<file path="src/rtl/wb_arbiter.sv">
// wb_arbiter: merges ALU and LSU results into one registered regfile write per cycle with fair LSU priority; `WB_BYPASS_EN adds write-bypass ports
module wb_arbiter #(
  parameter int ALU_FIFO_DEPTH = 4,
  parameter int MAX_LSU_STREAK = 3
) (
  input  logic                              clk,
  input  logic                              reset,
  input  logic                              alu_valid,
  input  logic [4:0]                        alu_rd,
  input  logic [31:0]                       alu_result,
  output logic                              alu_ready,
  input  logic                              lsu_valid,
  input  logic [4:0]                        lsu_rd,
  input  logic [31:0]                       lsu_data,
  output logic                              lsu_ready,
  output logic                              we,
  output logic [4:0]                        wa,
  output logic [31:0]                       wd,
  output logic [$clog2(ALU_FIFO_DEPTH):0]   alu_fifo_count
`ifdef WB_BYPASS_EN
  ,
  input  logic [4:0]                        byp_ra1,
  input  logic [4:0]                        byp_ra2,
  output logic                              byp_hit1,
  output logic                              byp_hit2,
  output logic [31:0]                       byp_data1,
  output logic [31:0]                       byp_data2
`endif
);
  localparam int AW = $clog2(ALU_FIFO_DEPTH);
  localparam int CW = AW + 1;
  localparam int SW = $clog2(MAX_LSU_STREAK + 1);
  logic [4:0]    fifo_rd   [ALU_FIFO_DEPTH];
  logic [31:0]   fifo_data [ALU_FIFO_DEPTH];
  logic [AW-1:0] rptr, wptr;
  logic [SW-1:0] streak;
  logic          fifo_ne, cand, force_alu, lsu_win, alu_win, win, pop, push;
  logic [4:0]    cand_rd, win_rd;
  logic [31:0]   cand_data, win_data;
  assign fifo_ne   = alu_fifo_count != '0;
  assign alu_ready = alu_fifo_count < CW'(ALU_FIFO_DEPTH);
  assign cand      = fifo_ne || alu_valid;
  assign cand_rd   = fifo_ne ? fifo_rd[rptr] : alu_rd;
  assign cand_data = fifo_ne ? fifo_data[rptr] : alu_result;
  assign force_alu = streak == SW'(MAX_LSU_STREAK) && cand;
  assign lsu_ready = !force_alu;
  assign lsu_win   = lsu_valid && !force_alu;
  assign alu_win   = !lsu_win && cand;
  assign win       = lsu_win || alu_win;
  assign win_rd    = lsu_win ? lsu_rd : cand_rd;
  assign win_data  = lsu_win ? lsu_data : cand_data;
  assign pop       = alu_win && fifo_ne;
  assign push      = alu_valid && alu_ready && !(alu_win && !fifo_ne);
  always_ff @(posedge clk) begin
    if (push) begin
      fifo_rd[wptr]   <= alu_rd;
      fifo_data[wptr] <= alu_result;
    end
  end
  always_ff @(posedge clk) begin
    if (reset) begin
      we             <= 1'b0;
      wa             <= '0;
      wd             <= '0;
      rptr           <= '0;
      wptr           <= '0;
      alu_fifo_count <= '0;
      streak         <= '0;
    end else begin
      we <= win && win_rd != '0;
      if (win && win_rd != '0) begin
        wa <= win_rd;
        wd <= win_data;
      end
      if (push) wptr <= wptr + 1'b1;
      if (pop) rptr <= rptr + 1'b1;
      alu_fifo_count <= alu_fifo_count + CW'(push) - CW'(pop);
      streak         <= (lsu_win && cand) ? streak + SW'(streak != SW'(MAX_LSU_STREAK)) : '0;
    end
  end
`ifdef WB_BYPASS_EN
  assign byp_hit1  = we && wa == byp_ra1 && byp_ra1 != '0;
  assign byp_hit2  = we && wa == byp_ra2 && byp_ra2 != '0;
  assign byp_data1 = byp_hit1 ? wd : '0;
  assign byp_data2 = byp_hit2 ? wd : '0;
`endif
endmodule

</file>
<file path="config.mk">
export PLATFORM = asap7
export DESIGN_NAME = wb_arbiter
export DESIGN_NICKNAME = d
export VERILOG_FILES = /design/src/rtl/wb_arbiter.sv
export SDC_FILE = /design/constraint.sdc
export NUM_CORES = 1
export LEC_CHECK = 0
export BUFFER_PORTS_ARGS = -buffer_cell BUFx2_ASAP7_75t_R
export CAP_MARGIN = 20
export CORE_MARGIN = 1
export CORE_UTILIZATION = 35
export CORNER = WC
export CTS_CLUSTER_SIZE = 40
export DETAILED_ROUTE_END_ITERATION = 16
export SYNTH_ARGS = -nofsm -noshare
export SYNTH_HDL_FRONTEND = slang
export SYNTH_SLANG_ARGS = --single-unit
export TNS_END_PERCENT = 5
</file>
<file path="constraint.sdc">
# times in ps, capacitances in fF
create_clock -name clk -period 610 [get_ports clk]
set_input_delay 30.5 -clock clk [delete_from_list [all_inputs] [get_ports clk]]
set_output_delay 30.5 -clock clk [all_outputs]
set_load 2 [all_outputs]
</file>
Word-level counts from Yosys, hierarchy flattened
Memories as Yosys holds them, arrays and structs flattened. A register that Yosys moved wholly into a read port is not among the register bits. Index checks and enable logic that the tools add are counted. W data, S select, Z words.

Reduce and logical (&&, ||, !) cells: 18. Equal/unequal tests: 2. Multiplexer cells: 10. Add/subtract/negate cells: 5. Order comparisons: 1. Bitwise logic cells: 1.

Operators by type and width (count): $mux W32 (2); $mux W5 (2); $logic_and A1 B1 Y1 (9); $mux W2 (4); $reduce_bool A5 Y1 (1); $add A2 B1 Y2 const B (2); $logic_not A1 Y1 (4); $add A3 B1 Y3 (1); $lt A3 B3 Y1 const B (1); $reduce_bool A3 Y1 (1); $sub A3 B1 Y3 (1); $add A2 B1 Y2 (1); $eq A2 B2 Y1 const B (1); $logic_or A1 B1 Y1 (2); $mux W1 (2); $ne A2 B2 Y1 const B (1); $reduce_or A2 Y1 (1); $not A1 Y1 (1).

Bits in writable memories: 148. Logic and storage cells: 46. Output and inout bits: 43. Bits in registers: 47. Memories kept: 2. Input port bits: 78.

Memories: fifo_data (words 4, width 32, read ports 1, clocked after memory_dff 1, write ports 1, RTL line 34) `logic [31:0] fifo_data [ALU_FIFO_DEPTH];`; fifo_rd (words 4, width 5, read ports 1, clocked after memory_dff 1, write ports 1, RTL line 33) `logic [4:0] fifo_rd [ALU_FIFO_DEPTH];`.

Depth between registers and ports, before layout
Gate-level depths: netlist of run 1.

Word-level depth: 12. Depth in mapped cells: 10. Mapped depth without buffers: 9.

Least setup slack after synthesis of run 1
Ideal clock, no wire load.

Path kind: register to register. Start point: reg alu_fifo_count[2]. End point: reg alu_fifo_count[2]. Path slack: 85.8 ps. Library setup time: 28.1 ps. Data arrival time: 496.1 ps. Required time: 581.9 ps. Clock period less this slack: 524.2 ps. Buffers on the path: 1. Cell stages (with the launch flop): 11. Cells stage by stage: DFFHQNx1 > NAND3x2 > OA21x2 > INVx5 > AND2x2 > BUFx2 > AOI21x1 > OR2x2 > FAx1 > MAJx2 > AND2x2.

Cells in the longest elaborated chain, start to end: 12. Elaborated cells between the ends (all ways): 16. Classes of those cells: add/sub (2); order compare (1); reduce/logical (13).

Ends and longest elaborated chain: start: declaration (RTL line 19) `output logic [$clog2(ALU_FIFO_DEPTH):0] alu_fifo_count`; start signal: assignment (RTL line 77) `alu_fifo_count <= alu_fifo_count + CW'(push) - CW'(pop);`; $reduce_bool A3 Y1 (*) (RTL line 40) `assign fifo_ne = alu_fifo_count != '0;`; $logic_or A1 B1 Y1 (*) (RTL line 42) `assign cand = fifo_ne || alu_valid;`; $logic_and A1 B1 Y1 (*) (RTL line 45) `assign force_alu = streak == SW'(MAX_LSU_STREAK) && cand;`; $logic_not A1 Y1 (*); named net lsu_ready (RTL line 15) `output logic lsu_ready,`; $logic_and A1 B1 Y1 (*) (RTL line 47) `assign lsu_win = lsu_valid && !force_alu;`; $logic_not A1 Y1 (*) (RTL line 48) `assign alu_win = !lsu_win && cand;`; $logic_and A1 B1 Y1 (*) (RTL line 48); $logic_and A1 B1 Y1 (RTL line 53) `assign push = alu_valid && alu_ready && !(alu_win && !fifo_ne);`; $logic_not A1 Y1 (RTL line 53); $logic_and A1 B1 Y1 (RTL line 53); $add A3 B1 Y3 (RTL line 77); $sub A3 B1 Y3 (*) (RTL line 77).

Mark *: on every way through the listed nets, which the timed path passes. The rest lies on a longest branch. A chain may end at the register's enable or synchronous reset.

Worst setup path after layout of run 1
Start point: reg alu_fifo_count[2]. End point: mem fifo_data[2][5].

Cells in the longest elaborated chain, start to end: 12. Elaborated cells between the ends (all ways): 15. Classes of those cells: order compare (1); mux (2); reduce/logical (12).

Ends and longest elaborated chain: $reduce_bool A3 Y1 (RTL line 40); $logic_or A1 B1 Y1 (RTL line 42); $logic_and A1 B1 Y1 (RTL line 45); $logic_not A1 Y1 (RTL line 47); $logic_and A1 B1 Y1 (RTL line 47); $logic_not A1 Y1 (RTL line 48); $logic_and A1 B1 Y1 (RTL line 48); $logic_and A1 B1 Y1 (RTL line 53); $logic_not A1 Y1 (RTL line 53); $logic_and A1 B1 Y1 (*) (RTL line 53); $mux W1 (*) (RTL line 55) `if (push) begin`; $mux W1 (not written as such) (*) (RTL line 57) `fifo_data[wptr] <= alu_result;`; end: declaration (RTL line 34).

Mark *: on every way between the ends. The rest lies on a longest branch, timed or not.

==> summary.txt, run 1 <==
Clock network
  • Skew-Pair Late Insertion Delay: 131 ps
  • Root Driver: BUFx4
  • H-tree depth: 4
  • Clk buf depth: 2
  • Reg clk slew, reported paths: 29 ps
  • CTS Sinks: 197
  • CTS Buf Count: 17
  • Clock tree from TritonCTS: done

Setup path
  • Data arrival time of the critical path: 705 ps
  • Worst setup SP type: register
  • Worst path cell trace: NAND3x2, BUFx6f, AO21x1, AND4x1, BUFx6f, NOR2x1, AO21x1, BUFx2
  • CP Max Fanout: 43
  • WP buf/inv: 3
  • WS Path Type: reg2reg
  • Setup crit end kind: register
  • Crit-path slowest cell: DFFHQNx1
  • Max incr delay on CP: 119 ps
  • Kind of cell adding the most delay to the critical path: simple AND/OR/NAND/NOR gates
  • WP data required: 733 ps

Place
  • Port bufs: 120
  • GPL Wtd Cong: 0.5333
  • Post-DP HPWL: 2005 microns
  • Placed cell count: 1258

Run
  • Max Cap Violations: 0

Min path
  • Hold/Removal Path Class: in2reg

Floorplanning
  • Die ar.: 485.4 sq um
  • Chip height: 22.03 microns
  • Die width: 22.03 microns
  • Initial Util: 35.66%
  • Ports: 121
  • Core Box Area: 393.8 sq um
  • Row count: 73

STA
  • Period minus WS final: 582.0 ps
  • Sum Neg Setup Slack: 0 ps
  • Max-slew violation count: 0
  • Worst-Margin Slew: 214.3 ps
  • Setup violations, final: 0
  • Rel. slew slack: 33.03%
  • Hold Fails Final Rpt: 0
  • Highest Clock Rate: 1718 MHz
  • Final worst-path cycle share: 95.40%
  • RSZ-0062 raised after global routing: no
  • Final Skew: 8.913 ps

Global routing
  • Vias in the first global route: 10030
  • GRT Overall Usage: 8.411%
  • Global-route wire length before repair: 5208 microns
  • Overflow after GRT: 0
  • Pin count of the biggest net entering global routing: 74

Synthesis
  • Avg Cell Area, Syn: 0.1333 sq um
  • Syn_nets: 1133
  • Yosys Warn Count: 1
  • Synth Cell Area: 140.4 sq um
  • Netlist cell types: 37
  • Post-synthesis sequential area ratio: 40.90%
  • Cells after synthesis: 1054
  • Yosys reg bits: 197

Final layout
  • Fillers: 1966
  • Nets@finish: 1481
  • Final cell count without fillers: 1561
  • Diode count: 0
  • Finished Core Util: 44.31%
  • Share of post-route cells with drive strength above 1: 45.02%
  • Synth-to-layout area growth: 24.23%

Route
  • DRC: 0
  • Post-DR vias/cell: 6.776
  • Vias: 10580
  • Total wire length: 3309 microns
  • DR iter-0 viols: 245
  • Antenna viol nets, final: 0
  • First-pass DRT Iterations: 4
  • DR WL/cell: 2.120 microns

Power and ir drop
  • PwrDens: 9602 nW/um^2
  • VDD IR max: 2.995 mV
  • Leak: 1964 nW

Run status
  • Status: finished clean
synthesized netlist by cell type, drive strengths merged:
master / n / area (sq um)
NAND2: 112 / 9.856
AO211: 4 / 0.9331
AOI211: 34 / 5.949
AO32: 2 / 0.2333
FA: 1 / 0.2041
AO21: 113 / 9.885
OR4: 2 / 0.2041
AND4: 3 / 0.3062
XNOR2: 2 / 0.3208
AO33: 1 / 0.1458
AO31: 3 / 0.6998
NOR2: 115 / 10.06
AOI221: 35 / 7.144
OA22: 1 / 0.1458
OA21: 40 / 4.082
OAI21: 3 / 0.3499
MAJ: 1 / 0.1312
OA31: 2 / 0.4374
DFFHQN: 197 / 57.45
OR3: 35 / 3.062
NAND3: 2 / 0.4520
OR2: 3 / 0.2624
XOR2: 2 / 0.3208
BUF: 90 / 7.888
AND2: 14 / 1.225
INV: 120 / 5.307
AOI21: 1 / 0.1166
OA211: 107 / 12.48
AND3: 9 / 0.8019
stage by stage:
| stage | power (mW) | cell area, sq um | setup WS (ps) | hold WS, ps |
|---|---|---|---|---|
| floorplan | 1.263 | 140.4 | 85.75 | 43.22 |
| global placement | 1.350 | 148.3 | 72.68 | 79.33 |
| detailed placement | 1.351 | 148.3 | 67.69 | 78.78 |
| CTS | 1.676 | 173.6 | 3.164 | -24.10 |
| global route | 1.741 | 174.5 | 2.528 | 0.6228 |
| finish | 1.675 | 174.5 | 28.05 | 6.502 |
worst paths after layout:
path,start,endpoint,slack [ps],depth (start not counted)
max,alu_fifo_count[2]$_SDFF_PP0_,fifo_data[2][5]$_DFFE_PP_,28,8
min,lsu_valid,wa[4]$_SDFFE_PP0P_,7,4
max reg2reg,alu_fifo_count[2]$_SDFF_PP0_,fifo_data[2][5]$_DFFE_PP_,28,8
min reg2reg,wd[20]$_SDFFE_PP0P_,wd[20]$_SDFFE_PP0P_,90,1
cells in the final DEF (no fill, tap or decap), types with 34 or more instances in the layout:
master,synthesis,final
BUFx2,59,403
DFFHQNx1,197,196
INVx1,119,118
NOR2x1,115,115
AO21x1,113,113
NAND2x1,111,111
OA211x2,107,107
OA21x2,40,40
OR3x1,35,35
AOI221x1,35,35
AOI211x1,34,34
final cells by class:
class,count,area [sq um],share of cell area (%)
Sequential cell,197,57.47,32.94
Timing Repair Buffer,419,31.19,17.87
Clock inverter,12,2.070,1.187
Clock buffer,20,4.359,2.499
Inverter,120,5.322,3.050
Tap cell,146,4.257,2.440
Multi-Input combinational cell,647,69.81,40.01
power by group:
group	internal [mW]	total, mW	switching [mW]
sequential	0.560	0.664	0.104
combinational	0.424	0.759	0.334
clock	0.129	0.252	0.123
state kept, by name (all words and copies together) (netlist names), named ones only:
signal and cells:
we 1, wd 32, fifo_rd 20, rptr 2
streak 2, fifo_data 128, wptr 2, wa 5
alu_fifo_count 3
timing repair:
item	CTS	global route
setup endpoints to repair	0	8
resized for setup	0	3
setup buffers	0	0
hold endpoints to repair	188	7
hold buffers	259	12
worst register-to-register path, delay by kind of cell (launching register included):
kind	cells	stage delay [ps]
simple gates	3	187
flops	1	119
buf+inv	3	173
compound gates	2	96
cells by family (layout without fill, tap and decap cells):
group / after synthesis / count (layout) / synth area share [%]
AO/OA/AOI/OAI: 346 / 346 / 30.33
buffers and inverters: 210 / 571 / 9.395
AND/OR/NAND/NOR: 295 / 295 / 18.68
flip-flops: 197 / 197 / 40.90
adder cells (fa/ha/maj): 2 / 2 / 0.2388
XOR/XNOR: 4 / 4 / 0.4568
metal layers:
metal  share of wire, %  routed length, microns  global-route usage (%)  up-vias
M1                    -                       -                       -     4287
M2                   41                    1354                   18.94     5718
M3                   50                    1669                   17.97      493
M4                  6.6                     219                   2.103       79
M5                  2.0                      65                   1.627        0
M6                    0                       0                       0        0
M7                    0                       0                       0        -
(Power assumes the default switching activity.)
==> inputs of run 2 (changes only) <==
- PLACE_DENSITY: not set -> 0.53
- RECOVER_POWER: not set -> 25
==> summary.txt, run 2 (same netlist as run 1, synthesis figures left out) <==
Run
  • Max Cap Violations: 0 (unchanged)

Global routing
  • Vias in the first global route: 9990 (-0.44%)
  • Global-route wire length before repair: 5102 microns (-2.0%)
  • Pin count of the biggest net entering global routing: 63 (-15%)
  • GRT Overall Usage: 8.364% (-0.048 points)
  • Overflow after GRT: 0 (unchanged)

Setup path
  • Data arrival time of the critical path: 704 ps (about the same)
  • Setup crit end kind: register
  • Kind of cell adding the most delay to the critical path: compound AO/OA/AOI/OAI gates
  • CP Max Fanout: 56 (+30%)
  • Worst path cell trace: BUFx6f, OA211x2, OR3x1, OA211x2, AOI211x1, BUFx2, AOI221x1, BUFx2
  • Crit-path slowest cell: DFFHQNx3
  • WP data required: 737 ps (+3 ps)
  • Max incr delay on CP: 160 ps (+41 ps)
  • Worst setup SP type: register
  • WS Path Type: reg2reg
  • WP buf/inv: 3 (unchanged)

STA
  • Hold Fails Final Rpt: 0 (unchanged)
  • Worst-Margin Slew: 211.5 ps (-2.816 ps)
  • Setup violations, final: 0 (unchanged)
  • Highest Clock Rate: 1732 MHz (+0.81%)
  • Final worst-path cycle share: 94.64% (-0.77 points)
  • Period minus WS final: 577.3 ps (-4.667 ps)
  • Sum Neg Setup Slack: 0 ps (unchanged)
  • RSZ-0062 raised after global routing: no
  • Final Skew: 8.324 ps (-0.5898 ps)
  • Rel. slew slack: 33.91% (+0.88 points)
  • Max-slew violation count: 0 (unchanged)
  • Setup ws final: 32.71 ps (+4.666 ps)

Floorplanning
  • Row count: 73 (unchanged)
  • Initial Util: 35.66% (unchanged)
  • Die width: 22.03 microns (unchanged)
  • Ports: 121 (unchanged)
  • Chip height: 22.03 microns (unchanged)
  • Core Box Area: 393.8 sq um (unchanged)
  • Die ar.: 485.4 sq um (unchanged)

Final layout
  • Synth-to-layout area growth: 23.83%
  • Share of post-route cells with drive strength above 1: 45.13% (+0.11 points)
  • Diode count: 0 (unchanged)
  • Commonest cells after routing, fill and taps aside: BUFx2, DFFHQNx1, INVx1
  • Finished Cell Area: 173.9 sq um (-0.32%)
  • Most common cell after layout, fill and taps aside: BUFx2
  • Regs by FF count: fifo_data x128, wd x32, fifo_rd x20
  • Nets@finish: 1482 (+0.068%)
  • Finished Core Util: 44.17% (-0.14 points)
  • Max reg flops: 128 (unchanged)
  • Largest register by flop count: fifo_data

Power and ir drop
  • VDD IR max: 2.496 mV (-17%)
  • PwrDens: 9594 nW/um^2 (about the same)
  • Leak: 1958 nW (-0.31%)

Route
  • DRC: 0 (unchanged)
  • Total wire length: 3311 microns (about the same)
  • M2 WL: 1401 microns (+3.5%)
  • Post-DR vias/cell: 6.798 (+0.32%)
  • WL M4: 189 microns (-14%)
  • Antenna viol nets, final: 0 (unchanged)
  • DR iter-0 viols: 173 (-29%)
  • DR WL/cell: 2.120 microns (about the same)
  • Vias: 10620 (+0.39%)
  • DR WL M3: 1644 microns (-1.5%)
  • First-pass DRT Iterations: 4 (unchanged)

Clock network
  • CTS Buf Count: 17 (unchanged)
  • Root Driver: BUFx4
  • # hold bufs at CTS: 259 (unchanged)
  • Clock tree from TritonCTS: done
  • Reg clk slew, reported paths: 29 ps (about the same)
  • CTS Sinks: 197 (unchanged)
  • Clk buf depth: 2 (unchanged)
  • H-tree depth: 4 (unchanged)
  • Resized cells post-CTS: 0 (unchanged)
  • Post-CTS Setup Inserts: 0 (unchanged)
  • Skew-Pair Late Insertion Delay: 133 ps (+2 ps)

Place
  • Port bufs: 120 (unchanged)
  • Placement Cell Area: 148.6 sq um (+0.22%)
  • GPL Wtd Cong: 0.5435 (+1.9%)
  • Post-place setup slack: 78.65 ps (+10.95 ps)
  • Post-DP HPWL: 2005 microns (about the same)

Run status
  • Status: finished clean

Min path
  • Hold/Removal Path Class: in2reg
-- run 2: cell type report --
cell class	instances	area [sq um]
repair buffers	420	31.24
clock buffers	19	4.010
well taps	146	4.257
fillers	2072	219.9
multi-input cells	647	69.81
inverters	120	5.322
flip-flops and latches	197	57.49
clock inverters	13	1.793
-- run 2: stage by stage --
| step | hold slack, ps | std cells | total power, mW |
|---|---|---|---|
| floorplan | 43.22 | 1054 | 1.263 |
| global placement | 79.40 | 1260 | 1.354 |
| detailed placement | 79.79 | 1260 | 1.354 |
| CTS | -28.69 | 1551 | 1.673 |
| global route | 0.9585 | 1562 | 1.733 |
| finish | 10.09 | 1562 | 1.669 |
-- run 2: path summary, 6_finish.rpt --
path | from | to | slack [ps] | depth (start not counted)
worst max-delay path | register | wd[9]$_SDFFE_PP0P_ | 33 | 8
worst max register to register | register | wd[9]$_SDFFE_PP0P_ | 33 | 8
worst min-delay path | lsu_valid | wa[4]$_SDFFE_PP0P_ | 10 | 4
worst min register to register | wd[2]$_SDFFE_PP0P_ | wd[2]$_SDFFE_PP0P_ | 90 | 1
-- run 2: report_power, final --
group          internal, mW  total, mW  switching [mW]  leakage, nW
logic                 0.426      0.761           0.334         1240
registers             0.560      0.665           0.104          609
clock network         0.120      0.243           0.123          107
total                  1.11       1.67           0.561         1960
-- run 2: per-layer routing --
metal	share of wire, %	GRT usage, %
M7	0	0
M2	42	18.84
M3	50	17.52
M5	2.3	1.994
M4	5.7	2.176
M6	0	0
-- run 2: worst reg2reg max path, delay by kind of cell (launching register included) --
family          cells  stage delay, ps
simple gates        1              44
buf+inv             3             148
compound gates      4             221
flops               1             160
==> inputs of run 3 (changes only) <==
- CELL_PAD_IN_SITES_DETAIL_PLACEMENT: not set -> 1
- CELL_PAD_IN_SITES_GLOBAL_PLACEMENT: not set -> 2
- PLACE_DENSITY: 0.53 -> 0.73
==> summary.txt, run 3 (same netlist as run 1, synthesis figures left out) <==
Run status
  • Status: finished clean

Route
  • Total wire length: 3459 microns (+4.5%)
  • M2 WL: 1456 microns (+3.9%)
  • Top sig layer: M5
  • DR WL/cell: 2.205 microns (+4.0%)
  • Post-DR vias/cell: 6.791 (about the same)
  • DR WL M3: 1736 microns (+5.6%)
  • DR iter-0 viols: 195 (+13%)
  • Antenna viol nets, final: 0 (unchanged)
  • Vias: 10660 (+0.35%)
  • First-pass DRT Iterations: 4 (unchanged)
  • DRC: 0 (unchanged)
  • WL M4: 189 microns (unchanged)

Floorplanning
  • Chip height: 22.03 microns (unchanged)
  • Die width: 22.03 microns (unchanged)
  • Die ar.: 485.4 sq um (unchanged)
  • Core Box Area: 393.8 sq um (unchanged)
  • Ports: 121 (unchanged)
  • Initial Util: 35.66% (unchanged)
  • Row count: 73 (unchanged)

STA
  • Rel. slew slack: 40.85% (+6.9 points)
  • Max-slew violation count: 0 (unchanged)
  • RSZ-0062 raised after global routing: yes
  • Period minus WS final: 593.1 ps (+15.86 ps)
  • Final Skew: 9.082 ps (+0.7581 ps)
  • Highest Clock Rate: 1686 MHz (-2.7%)
  • Worst-Margin Slew: 189.3 ps (-22.20 ps)
  • Setup violations, final: 0 (unchanged)
  • Hold Fails Final Rpt: 0 (unchanged)
  • Sum Neg Setup Slack: 0 ps (unchanged)
  • Setup ws final: 16.85 ps (-15.86 ps)
  • Hold WS: 14.79 ps (+4.698 ps)
  • Final worst-path cycle share: 97.24% (+2.6 points)

Place
  • Port bufs: 120 (unchanged)
  • Placed cell count: 1261 (+0.079%)
  • Post-place setup slack: 56.56 ps (-22.09 ps)
  • Post-DP HPWL: 2141 microns (+6.8%)
  • GPL Wtd Cong: 0.5477 (+0.77%)
  • Placement Cell Area: 148.5 sq um (about the same)

Setup path
  • Worst R2R Setup Slack: 17 ps (-16 ps)
  • Crit-path slowest cell: DFFHQNx1
  • WS Path Type: reg2reg
  • Data arrival time of the critical path: 703 ps (about the same)
  • WP data required: 720 ps (-16 ps)
  • Max incr delay on CP: 123 ps (-37 ps)
  • Setup crit end kind: register
  • Worst setup SP type: register
  • Crit path top cell by count: BUFx2
  • Worst path cell trace: NAND3x2, OA21x2, INVx5, AND2x2, BUFx3, NAND2x1, OA211x2, BUFx2, AOI221x1, BUFx2
  • Kind of cell adding the most delay to the critical path: buffers and inverters
  • WP buf/inv: 4 (+1)
  • CP Max Fanout: 20 (-64%)

Run
  • Max Cap Violations: 0 (unchanged)

Global routing
  • Pin count of the biggest net entering global routing: 59 (-6.3%)
  • Overflow after GRT: 0 (unchanged)
  • GRT Overall Usage: 8.735% (+0.37 points)
  • Global-route wire length before repair: 5360 microns (+5.1%)
  • Vias in the first global route: 10340 (+3.5%)

Power and ir drop
  • Power, Total: 1.680 mW (+0.70%)
  • VDD IR max: 2.448 mV (-1.9%)
  • Leak: 1979 nW (+1.1%)
  • PwrDens: 9628 nW/um^2 (+0.35%)

Final layout
  • Max reg flops: 128 (unchanged)
  • Finished Core Util: 44.32% (+0.16 points)
  • Finished Cell Area: 174.5 sq um (+0.35%)
  • Regs by FF count: fifo_data x128, wd x32, fifo_rd x20
  • Synth-to-layout area growth: 24.27%
  • Most common cell after layout, fill and taps aside: BUFx2
  • Nets@finish: 1489 (+0.47%)
  • Diode count: 0 (unchanged)
  • Final cell count without fillers: 1569 (+0.45%)
  • FF+latch area: 57.49 sq um (unchanged)
  • Share of post-route cells with drive strength above 1: 45.40% (+0.27 points)
  • Largest register by flop count: fifo_data
  • Fillers: 2624 (+27%)
  • Commonest cells after routing, fill and taps aside: BUFx2, DFFHQNx1, INVx1
  • Multi-input gate area: 69.81 sq um (unchanged)

Clock network
  • Reg clk slew, reported paths: 28 ps (about the same)
  • Clk buf depth: 2 (unchanged)
  • Skew-Pair Late Insertion Delay: 132 ps (about the same)
  • CTS Sinks: 197 (unchanged)
  • CTS Buf Count: 17 (unchanged)
  • Clock tree from TritonCTS: done
  • Root Driver: BUFx4
  • H-tree depth: 4 (unchanged)

Min path
  • Hold/Removal Path Class: in2reg
[run 3: cell count changes in the layout (fill, tap and decap cells not counted), sizes merged]
cell	delta
CKINVDC	-1
INV	-2
BUF	+10
[run 3: worst paths after layout]
path	startpoint	endpoint	depth (start not counted)
min	reset	we$_SDFF_PP0_	3
max	alu_fifo_count[2]$_SDFF_PP0_	wa[1]$_SDFFE_PP0P_	10
min reg2reg	wd[19]$_SDFFE_PP0P_	wd[19]$_SDFFE_PP0P_	1
max reg2reg	alu_fifo_count[2]$_SDFF_PP0_	wa[1]$_SDFFE_PP0P_	10
[run 3: timing repair]
action                                  4_1_cts  5_1_grt
endpoints found under the hold margin       188       11
hold buffers                                261       10
resized for setup                             0        3
endpoints found under the setup margin        0       13
setup buffers                                 0        5
[run 3: power by group]
part / leakage (nW) / switching [mW] / internal [mW]
clock: 113 / 0.116 / 0.133
sequential: 609 / 0.104 / 0.561
combinational: 1260 / 0.338 / 0.427
[run 3: per-layer routing]
metal	global-route usage [%]	up-vias
M1	-	4303
M5	1.760	0
M6	0	0
M7	0	-
M4	2.360	90
M3	18.44	368
M2	19.70	5894
[run 3: layout make-up]
cell class / instances / share of cell area, %
Clock inverter: 10 / 0.6766
Inverter: 120 / 3.049
Tap cell: 146 / 2.439
Timing Repair Buffer: 427 / 18.25
Sequential cell: 197 / 32.94
Clock buffer: 22 / 2.648
Multi-Input combinational cell: 647 / 40.00
[run 3: tightest hold or removal path: stages]
cell	delay [ps]
BUFx2	19
BUFx2	66
NOR2x1	38
